===== src/rtl/zpc_pkg.sv =====
// ============================================================================
// Module  : zpc_pkg
// Brief   : Shared constants and types for the video-memory write path:
//           video-region address tag, default widths, drain FSM state type.
// Revision: 1.0 - initial release
// ============================================================================
`default_nettype none

package zpc_pkg;

  // CPU addresses whose top nibble equals this tag target video memory
  localparam logic [3:0] VIDEO_TAG = 4'hA;

  // Default widths for the video-memory write port
  localparam int VMWB_VADDR_W = 28;
  localparam int VMWB_DATA_W  = 32;

  // Drain FSM state encoding
  typedef logic [0:0] vmwb_state_t;
  localparam vmwb_state_t ST_IDLE  = 1'b0;
  localparam vmwb_state_t ST_WRITE = 1'b1;

endpackage

`default_nettype wire


===== src/rtl/vm_write_buffer_if.sv =====
// ============================================================================
// Module  : vm_write_buffer_if
// Brief   : CPU-side write bus and video-memory write port of the write
//           buffer. master = CPU/system side, slave = the buffer itself.
// Revision: 1.0 - initial release
// ============================================================================
`default_nettype none

interface vm_write_buffer_if import zpc_pkg::*; #(
  parameter int DEPTH   = 8,
  parameter int VADDR_W = VMWB_VADDR_W,
  parameter int DATA_W  = VMWB_DATA_W
);

  // CPU side
  logic [31:0]             cpu_addr;
  logic [DATA_W-1:0]       cpu_data;
  logic                    cpu_we;
  logic                    blank;

  // Video-memory side and status
  logic                    vm_we;
  logic [VADDR_W-1:0]      vm_addr;
  logic [DATA_W-1:0]       vm_data;
  logic                    full;
  logic                    empty;
  logic [$clog2(DEPTH):0]  level;
  logic                    overflow;

  modport master (
    output cpu_addr, cpu_data, cpu_we, blank,
    input  vm_we, vm_addr, vm_data, full, empty, level, overflow
  );

  modport slave (
    input  cpu_addr, cpu_data, cpu_we, blank,
    output vm_we, vm_addr, vm_data, full, empty, level, overflow
  );

endinterface

`default_nettype wire


===== src/rtl/vmwb_fifo.sv =====
// ============================================================================
// Module  : vmwb_fifo
// Brief   : Synchronous FIFO, power-of-two depth. A push while full is only
//           accepted if a pop happens in the same cycle.
// Revision: 1.0 - initial release
// ============================================================================
`default_nettype none

module vmwb_fifo #(
  parameter int DEPTH = 8,
  parameter int WIDTH = 60
) (
  input  wire logic                   clk_50mhz,
  input  wire logic                   rst,
  input  wire logic                   push,
  input  wire logic                   pop,
  input  wire logic [WIDTH-1:0]       wdata,
  output logic      [WIDTH-1:0]       rdata,
  output logic      [$clog2(DEPTH):0] level,
  output logic                        full,
  output logic                        empty
);

  localparam int AW    = $clog2(DEPTH);
  localparam int LVL_W = AW + 1;

  logic [WIDTH-1:0] mem [DEPTH];
  logic [AW-1:0]    wr_ptr;
  logic [AW-1:0]    rd_ptr;
  logic             wr_en;
  logic             rd_en;

  assign wr_en = push & (~full | pop);
  assign rd_en = pop & ~empty;

  assign full  = (level == LVL_W'(DEPTH));
  assign empty = (level == '0);
  assign rdata = mem[rd_ptr];

  // Pointers wrap naturally at DEPTH; level tracks net push/pop
  always_ff @(posedge clk_50mhz or posedge rst) begin
    if (rst) begin
      wr_ptr <= '0;
      rd_ptr <= '0;
      level  <= '0;
    end else begin
      if (wr_en) wr_ptr <= wr_ptr + 1'b1;
      if (rd_en) rd_ptr <= rd_ptr + 1'b1;
      case ({wr_en, rd_en})
        2'b10:   level <= level + 1'b1;
        2'b01:   level <= level - 1'b1;
        default: level <= level;
      endcase
    end
  end

  // Storage array; contents need no reset since level gates validity
  always_ff @(posedge clk_50mhz) begin
    if (wr_en) mem[wr_ptr] <= wdata;
  end

endmodule

`default_nettype wire


===== src/rtl/vm_write_buffer.sv =====
// ============================================================================
// Module  : vm_write_buffer
// Brief   : Captures CPU word writes to the video region (one per strobe
//           rising edge), queues them, and drains them to video memory as
//           single-cycle write pulses, at most one every two cycles.
//           Build option VMWB_BLANK_ONLY_EN: when defined, a new video write
//           is started only while blank=1 (an already started one completes).
// Revision: 1.0 - initial release
// ============================================================================
`default_nettype none

module vm_write_buffer import zpc_pkg::*; #(
  parameter int DEPTH   = 8,
  parameter int VADDR_W = VMWB_VADDR_W,
  parameter int DATA_W  = VMWB_DATA_W
) (
  input wire logic          clk_50mhz,
  input wire logic          rst,
  vm_write_buffer_if.slave  bus
);

  localparam int WIDTH = VADDR_W + DATA_W;

  vmwb_state_t      state;
  logic             we_q;
  logic             push_ev;
  logic             drain_ok;
  logic             go;
  logic             pop;
  logic [WIDTH-1:0] head;

  // Rising edge of the strobe into the video region is one push
  assign push_ev = bus.cpu_we & ~we_q & (bus.cpu_addr[31:28] == VIDEO_TAG);

`ifdef VMWB_BLANK_ONLY_EN
  assign drain_ok = bus.blank;
`else
  // blank has no effect in this build
  assign drain_ok = bus.blank | 1'b1;
`endif

  assign go  = (state == ST_IDLE) & ~bus.empty & drain_ok;
  assign pop = (state == ST_WRITE);

  vmwb_fifo #(
    .DEPTH (DEPTH),
    .WIDTH (WIDTH)
  ) u_fifo (
    .clk_50mhz (clk_50mhz),
    .rst       (rst),
    .push      (push_ev),
    .pop       (pop),
    .wdata     ({bus.cpu_addr[VADDR_W-1:0], bus.cpu_data}),
    .rdata     (head),
    .level     (bus.level),
    .full      (bus.full),
    .empty     (bus.empty)
  );

  // Strobe history for edge detection
  always_ff @(posedge clk_50mhz or posedge rst) begin
    if (rst) we_q <= 1'b0;
    else     we_q <= bus.cpu_we;
  end

  // Drain FSM: WRITE lasts one cycle and always returns to IDLE
  always_ff @(posedge clk_50mhz or posedge rst) begin
    if (rst) begin
      state <= ST_IDLE;
    end else begin
      case (state)
        ST_IDLE:  state <= go ? ST_WRITE : ST_IDLE;
        ST_WRITE: state <= ST_IDLE;
        default:  state <= ST_IDLE;
      endcase
    end
  end

  // Output port is loaded on entry to WRITE so it is valid during WRITE
  // and holds the last written entry afterwards
  always_ff @(posedge clk_50mhz or posedge rst) begin
    if (rst) begin
      bus.vm_we   <= 1'b0;
      bus.vm_addr <= '0;
      bus.vm_data <= '0;
    end else begin
      bus.vm_we <= go;
      if (go) begin
        bus.vm_addr <= head[WIDTH-1:DATA_W];
        bus.vm_data <= head[DATA_W-1:0];
      end
    end
  end

  // A push that finds the FIFO full with no pop is lost; remember it
  always_ff @(posedge clk_50mhz or posedge rst) begin
    if (rst)                               bus.overflow <= 1'b0;
    else if (push_ev & bus.full & ~pop)    bus.overflow <= 1'b1;
  end

endmodule

`default_nettype wire


===== src/flat_wrapper.sv =====
// flat-port wrapper written by rule: the top's interface ports become plain ports
module vm_write_buffer_flat import zpc_pkg::*;
#(
  parameter int DEPTH   = 8,
  parameter int VADDR_W = VMWB_VADDR_W,
  parameter int DATA_W  = VMWB_DATA_W
)
  (clk_50mhz, rst, bus_cpu_addr, bus_cpu_data, bus_cpu_we, bus_blank, bus_vm_we, bus_vm_addr, bus_vm_data, bus_full, bus_empty, bus_level, bus_overflow);
  vm_write_buffer_if #(.DEPTH(DEPTH), .VADDR_W(VADDR_W), .DATA_W(DATA_W)) bus_i ();
  input wire logic clk_50mhz;
  input wire logic rst;
  input wire logic [$bits(bus_i.cpu_addr)-1:0] bus_cpu_addr;
  input wire logic [$bits(bus_i.cpu_data)-1:0] bus_cpu_data;
  input wire logic [$bits(bus_i.cpu_we)-1:0] bus_cpu_we;
  input wire logic [$bits(bus_i.blank)-1:0] bus_blank;
  output wire logic [$bits(bus_i.vm_we)-1:0] bus_vm_we;
  output wire logic [$bits(bus_i.vm_addr)-1:0] bus_vm_addr;
  output wire logic [$bits(bus_i.vm_data)-1:0] bus_vm_data;
  output wire logic [$bits(bus_i.full)-1:0] bus_full;
  output wire logic [$bits(bus_i.empty)-1:0] bus_empty;
  output wire logic [$bits(bus_i.level)-1:0] bus_level;
  output wire logic [$bits(bus_i.overflow)-1:0] bus_overflow;
  assign bus_i.cpu_addr = bus_cpu_addr;
  assign bus_i.cpu_data = bus_cpu_data;
  assign bus_i.cpu_we = bus_cpu_we;
  assign bus_i.blank = bus_blank;
  assign bus_vm_we = bus_i.vm_we;
  assign bus_vm_addr = bus_i.vm_addr;
  assign bus_vm_data = bus_i.vm_data;
  assign bus_full = bus_i.full;
  assign bus_empty = bus_i.empty;
  assign bus_level = bus_i.level;
  assign bus_overflow = bus_i.overflow;
  vm_write_buffer #(.DEPTH(DEPTH), .VADDR_W(VADDR_W), .DATA_W(DATA_W)) u_core (.clk_50mhz(clk_50mhz), .rst(rst), .bus(bus_i));
endmodule

===== config.mk =====
export PLATFORM = ihp-sg13g2
export DESIGN_NAME = vm_write_buffer_flat
export DESIGN_NICKNAME = d
export VERILOG_FILES = /design/src/rtl/zpc_pkg.sv /design/src/rtl/vm_write_buffer_if.sv /design/src/rtl/vmwb_fifo.sv /design/src/rtl/vm_write_buffer.sv /design/src/flat_wrapper.sv
export SDC_FILE = /design/constraint.sdc
export NUM_CORES = 1
export LEC_CHECK = 0
export BUFFER_PORTS_ARGS = -buffer_cell sg13g2_buf_2
export CAP_MARGIN = 30
export CORE_ASPECT_RATIO = 0.7
export CORE_UTILIZATION = 55
export CTS_BUF_LIST = sg13g2_buf_4
export CTS_CLUSTER_SIZE = 6
export DETAILED_ROUTE_END_ITERATION = 8
export PLACE_DENSITY_LB_ADDON = 0.15
export SKIP_LAST_GASP = 1
export SLEW_MARGIN = 20
export SYNTH_ARGS = -nofsm -noshare
export SYNTH_HDL_FRONTEND = slang
export SYNTH_HIERARCHICAL = 1
export SYNTH_SLANG_ARGS = --single-unit
export TNS_END_PERCENT = 10

===== constraint.sdc =====
create_clock -name clk_50mhz -period 1.5 [get_ports clk_50mhz]
set_input_delay 0.15 -clock clk_50mhz [delete_from_list [all_inputs] [get_ports clk_50mhz]]
set_output_delay 0.15 -clock clk_50mhz [all_outputs]
set_load 0.02 [all_outputs]

==> reports/qor.yml, run 1 <==
dieArea_mm2: 0.1066
vias: 13630
synth_flop_cell: "dfrbpq_1"
die_w_um: 382.8
routed-wl-metal3_mm: 34.73
fin_crit_sh_pct: 107.4
drtIter0Drc: 454
gp_congestion: 0.4677
n_tap_cell: 0
grt_pass1_wl_mm: 114.1
tritoncts: "built"
ys_types: 31
internal-power_mw: 29.85
rsz0062_at_grt: "true"
port_buffers: 134
worstPathArrival_ns: 1.94
clkPwrFrac_pct: 16.8
num_rows: 64
drv_fanout: 1
synth-seq-area-share_pct: 58.16
synth_warnings: 5
vdd.ir_drop.worst_mv: 14.46
startpoint_type: "flop"
drc_errors: 0
pwr_density_cell_mw_per_mm2: 674.2
synth_compound_area_share_pct: 0.2765
synthTopCellsByArea: "dfrbpq_1 (58%), mux2_1 (23%), mux4_1 (9.8%)"
setup_total_negative_slack_ns: -15.73
hpwl_mm: 55.14
cts_buffers: 112
overflow: 0
hold_class: "in -> reg"
synthSimpleGateAreaFrac_pct: 0.9388
worst_r2r_startpoint: "u_core/we_q$_DFF_PP0_"
dp_cells: 2150
p_leak_nw: 2248
finClkSkew_ns: 0.02533
viasPerCell: 5.769
layout_min_cycle_time_ns: 1.610
outcome: "finished, violations left"
muxShareOfSynthArea_pct: 33.33
ios: 136
synth_top_area_share_pct: 58.16
clock.fmax_ghz: 0.6210
die_y_um: 278.5
combPwrFrac_pct: 24.0
wl_metal2_mm: 40.54
first_pass_iters: 6
ant_nets: 0
fin_nets: 2414
root_buffer: "buf_4"
crit_path_max_fanout: 8
grt_max_degree: 17
syn2layout_area_growth_pct: 17.20
min_from: "bus_cpu_addr[30]"
synth-xor-area-share_pct: 0.1870
syn_avg_cell_area_um2: 30.83
wl_metal4_um: 345
fill_cells: 3671
slew-limit-headroom_pct: 85.86
h-tree-depth: 4
worst_pin_slew_ns: 0.3547
p_sw_share_pct: 18.90
finalHoldViolations: 0
violations: "fanout limit, setup timing"
final_max_slew_viol_count: 0
grt_use_total_pct: 9.079
clkSlewWorstSetupHoldPaths_ns: 0.04
stdcell_count: 2363
cap_violations: 0
synth_top_area_cell: "dfrbpq_1"
wire_per_inst_um: 32.00
cp.required_ns: 1.83
synth_comb_area_leader: "multiplexers"
clock_latency_ns: 0.47
endpoint_kind: "flop"
switching_power_mw: 6.957
core-area_mm2: 0.08407
start_util_pct: 55.40
pwr-share-seq_pct: 59.2
setup_ws_ns: -0.1103
netlist_instances: 1511
syn_area_mm2: 0.04658
ys_seq_elements: 553
layout-drive-gt1-share_pct: 18.29
setup_viol_count_final: 360
cts_sinks: 553
setup.worst_path.class: "reg -> reg"
clk_path_buf_depth: 3
finalPower_mw: 36.80
finalWirelength_mm: 75.62
final_common_cell: "mux2_1"
antenna_found_initial: 0
cp-startpoint: "u_core/we_q$_DFF_PP0_"
grt_pass1_vias: 15590
final_cell_mix: "mux2_1 (597), dfrbpq_1 (553), tiehi (480)"
final cells by class:
class / instances / area, µm² / area share, %
Clock inverter: 17 / 92.53 / 0.1695
Sequential cell: 553 / 27090 / 49.62
Clock buffer: 113 / 1640 / 3.005
Timing Repair Buffer: 411 / 6038 / 11.06
Multi-Input combinational cell: 782 / 16210 / 29.69
Inverter: 6 / 32.66 / 0.05982
Tie cell: 480 / 3484 / 6.381
Antenna cell: 1 / 5.443 / 0.009971
per-stage QoR:
stage | util [%] | setup slack (ns) | hold WS [ns] | instance area [µm²]
floorplan | - | 0.03791 | 0.1822 | 50060
global placement | 60.63 | -0.2590 | 0.2511 | 50980
detailed placement | 60.63 | -0.2922 | 0.2529 | 50980
CTS | 64.28 | -0.1643 | -0.2657 | 54040
global route | 64.93 | -0.2089 | 0.05294 | 54590
finish | 64.93 | -0.1103 | 0.1113 | 54590
sequential cells by signal, indices dropped and copies added, names as in the netlist:
name                  flops
u_core/bus.overflow       1
u_core/bus.vm_we          1
u_core/bus.vm_addr       28
u_core/we_q               1
u_core/bus.vm_data       32
u_core/u_fifo/rd_ptr      3
u_core/u_fifo/wr_ptr      3
u_core/u_fifo/level       4
u_core/u_fifo/mem       480
metal layers:
layer / vias up / share of wire [%] / global-route usage, %
Metal2: 6234 / 54 / 21.32
Metal4: 2 / 0.46 / 0.02404
Metal3: 67 / 46 / 15.53
Metal1: 7328 / - / -
Metal5: - / 0.0053 / 0
synth_stat cells (4+ instances only):
cell type,count
mux2_1,597
dfrbpq_1,553
mux4_1,120
buf_1,82
buf_16,43
buf_8,21
buf_2,19
o21ai_1,7
inv_1,6
mux2_2,6
nand2b_1,6
nand2_1,5
nand3_1,5
nor2b_1,5
buf_4,4
nor2_1,4
nor3_2,4
xnor2_1,4
worst max-delay path, cell delays in order (launching register included):
cell and delay (ns):
dfrbpq_1 0.17, nand2b_1 0.09, nor4_2 0.25, buf_8 0.15, nand3_1 0.16, nor3_2 0.19, buf_2 0.13, buf_8 0.09
buf_16 0.08, mux2_1 0.16
timing repair:
item,in CTS,in global routing
endpoints found under the hold margin,481,14
endpoints found under the setup margin,457,482
pin swaps,5,6
hold buffers,59,3
resized for setup,27,31
setup buffers,9,11
power groups by stage:
stage	Clock [mW]	Combinational, mW	Sequential [mW]
4_1_cts	6.27	8.89	21.8
3_3_place_gp	0	8.71	22.0
3_5_place_dp	0	8.77	22.1
5_1_grt	6.83	9.28	21.8
2_1_floorplan	0	7.07	22.1
6_report	6.17	8.85	21.8
cells by family after synthesis:
logic type / count (synthesis)
mux: 723
simple gates: 40
compound gates: 13
other cells: 1
xor+xnor: 6
flops: 553
buf+inv: 175
worst paths after layout:
kind | slack, ns | depth (start not counted) | endpoint
setup / recovery | -0.11 | 9 | u_core/u_fifo/mem[7][23]$_DFFE_PP_
hold / removal | 0.11 | 5 | u_core/bus.overflow$_DFFE_PP0P_
setup reg to reg | -0.11 | 9 | u_core/u_fifo/mem[7][23]$_DFFE_PP_
hold reg to reg | 0.32 | 1 | u_core/bus.vm_addr[4]$_DFFE_PP0P_
max in group asynchronous | 0.52 | 5 | u_core/bus.vm_data[21]$_DFFE_PP0P_
min in group asynchronous | 0.41 | 3 | u_core/u_fifo/level[2]$_DFFE_PP0P_
No activity file was read; power rests on OpenSTA's default activity.
==> run 2, diff against run 1 <==
CELL_PAD_IN_SITES_DETAIL_PLACEMENT = 1   (was default)
CELL_PAD_IN_SITES_GLOBAL_PLACEMENT = 1   (was default)
CORE_UTILIZATION = 49   (was 55)
REMOVE_ABC_BUFFERS = 1   (was default)
==> reports/qor.yml, run 2 (synthesis gave the netlist of run 1 again) <==
cts_sinks: 553
hold_class: "in -> reg"
largest_reg_flops: 480
tritoncts: "built"
overflow: 0
setup.worst_path.class: "reg -> reg"
layout_min_cycle_time_ns: 1.505
clock.fmax_ghz: 0.6645
violations: "fanout limit, setup timing"
fin_crit_sh_pct: 100.3
ant_nets: 0
wire_per_inst_um: 33.45
hpwl_mm: 58.21
clk_path_buf_depth: 3
viasPerCell: 5.750
slew-limit-headroom_pct: 84.86
worstPathArrival_ns: 1.85
first_pass_iters: 4
finalHoldViolations: 0
core-area_mm2: 0.09324
reg_top3: "u_core/u_fifo/mem: 480 flops, u_core/bus.vm_data: 32 flops, u_core/bus.vm_addr: 28 flops"
grt_pass1_vias: 16010
design_area_mm2: 0.05462
syn2layout_area_growth_pct: 17.26
die_w_um: 403.5
h-tree-depth: 4
largest-register: "u_core/u_fifo/mem"
drv_fanout: 1
final_cell_mix: "mux2_1 (597), dfrbpq_1 (553), tiehi (480)"
finClkSkew_ns: 0.03305
gp_congestion: 0.4623
final_common_cell: "mux2_1"
crit_path_max_fanout: 7
postLayoutCoreUtil_pct: 58.58
grt_use_total_pct: 8.728
ios: 136
antenna_found_initial: 1
dieArea_mm2: 0.1182
layout-drive-gt1-share_pct: 17.96
cts_buffers: 113
setup_viol_count_final: 4
dp_slack_ns: -0.2640
insertedDiodeCount: 0
finalWirelength_mm: 79.52
root_buffer: "buf_4"
worst_pin_slew_ns: 0.3797
port_buffers: 134
cap_violations: 0
outcome: "finished, violations left"
cp.required_ns: 1.85
setup_total_negative_slack_ns: -0.01103
final_max_slew_viol_count: 0
startpoint_type: "flop"
grt_pass1_wl_mm: 121.1
endpoint_kind: "flop"
clock_latency_ns: 0.50
finalPower_mw: 36.85
rsz0062_at_grt: "true"
vdd.ir_drop.worst_mv: 12.76
n_tap_cell: 0
place_area_mm2: 0.05122
setup_ws_ns: -0.004870
start_util_pct: 49.96
drc_errors: 0
grt_max_degree: 17
drtIter0Drc: 494
num_rows: 67
vias: 13670
pwr_density_cell_mw_per_mm2: 674.6
p_leak_nw: 2617
die_y_um: 293.0
fin_nets: 2425
clkSlewWorstSetupHoldPaths_ns: 0.05
==> run 2: timing repair <==
item / CTS / global route
setup buffers: 5 / 15
setup endpoints to repair: 209 / 483
pin swaps: 2 / 8
hold endpoints to repair: 485 / 8
resized for setup: 15 / 21
hold buffers: 61 / 1
==> run 2: worst paths after layout <==
check,cells past startpoint,to,from,slack [ns]
max in group asynchronous,5,u_core/bus.vm_addr[21]$_DFFE_PP0P_,rst,0.69
max,10,u_core/u_fifo/mem[0][46]$_DFFE_PP_,u_core/we_q$_DFF_PP0_,-0.005
min in group asynchronous,3,u_core/u_fifo/level[0]$_DFFE_PP0P_,rst,0.31
max reg2reg,10,u_core/u_fifo/mem[0][46]$_DFFE_PP_,u_core/we_q$_DFF_PP0_,-0.005
min reg2reg,1,u_core/bus.overflow$_DFFE_PP0P_,u_core/bus.overflow$_DFFE_PP0P_,0.30
min,7,u_core/u_fifo/wr_ptr[1]$_DFFE_PP0P_,bus_cpu_addr[30],0.1
==> run 2: per-stage QoR <==
stage	std cells	hold WS (ns)
global route	2377	0.01721
CTS	2361	-0.1300
global placement	2160	0.2499
detailed placement	2160	0.2494
finish	2377	0.09853
floorplan	1821	0.1822
==> run 2: area by class of cell <==
class / count / area [µm²]
fill: 5065 / 38620
sequential: 553 / 27090
multi-input combinational: 782 / 16220
timing repair buffer: 421 / 6029
tie: 480 / 3484
clock buffer: 113 / 1640
clock inverter: 22 / 121.6
inverter: 6 / 32.66
==> run 2: critical path, stage by stage, from the launching register on <==
cell and delay (ns):
dfrbpq_1 0.17, nand2b_1 0.10, nor4_2 0.15, buf_4 0.14, nand2b_2 0.09, buf_8 0.10, nor4_2 0.13, buf_4 0.16
buf_16 0.09, buf_16 0.08, mux2_1 0.16
==> run 2: routing by layer <==
layer	part of all wire [%]	track usage (%)	wire, µm	vias to the layer above
Metal4	0.44	0.007197	347	0
Metal5	0	0	0	-
Metal2	55	21.34	43930	6282
Metal3	44	14.28	35240	52
Metal1	-	-	-	7333
==> run 2: power by group <==
group | switching (mW) | internal, mW | total, mW
combinational | 3.19 | 5.62 | 8.81
clock | 3.45 | 2.81 | 6.25
sequential | 0.428 | 21.4 | 21.8
total | 7.06 | 29.8 | 36.8
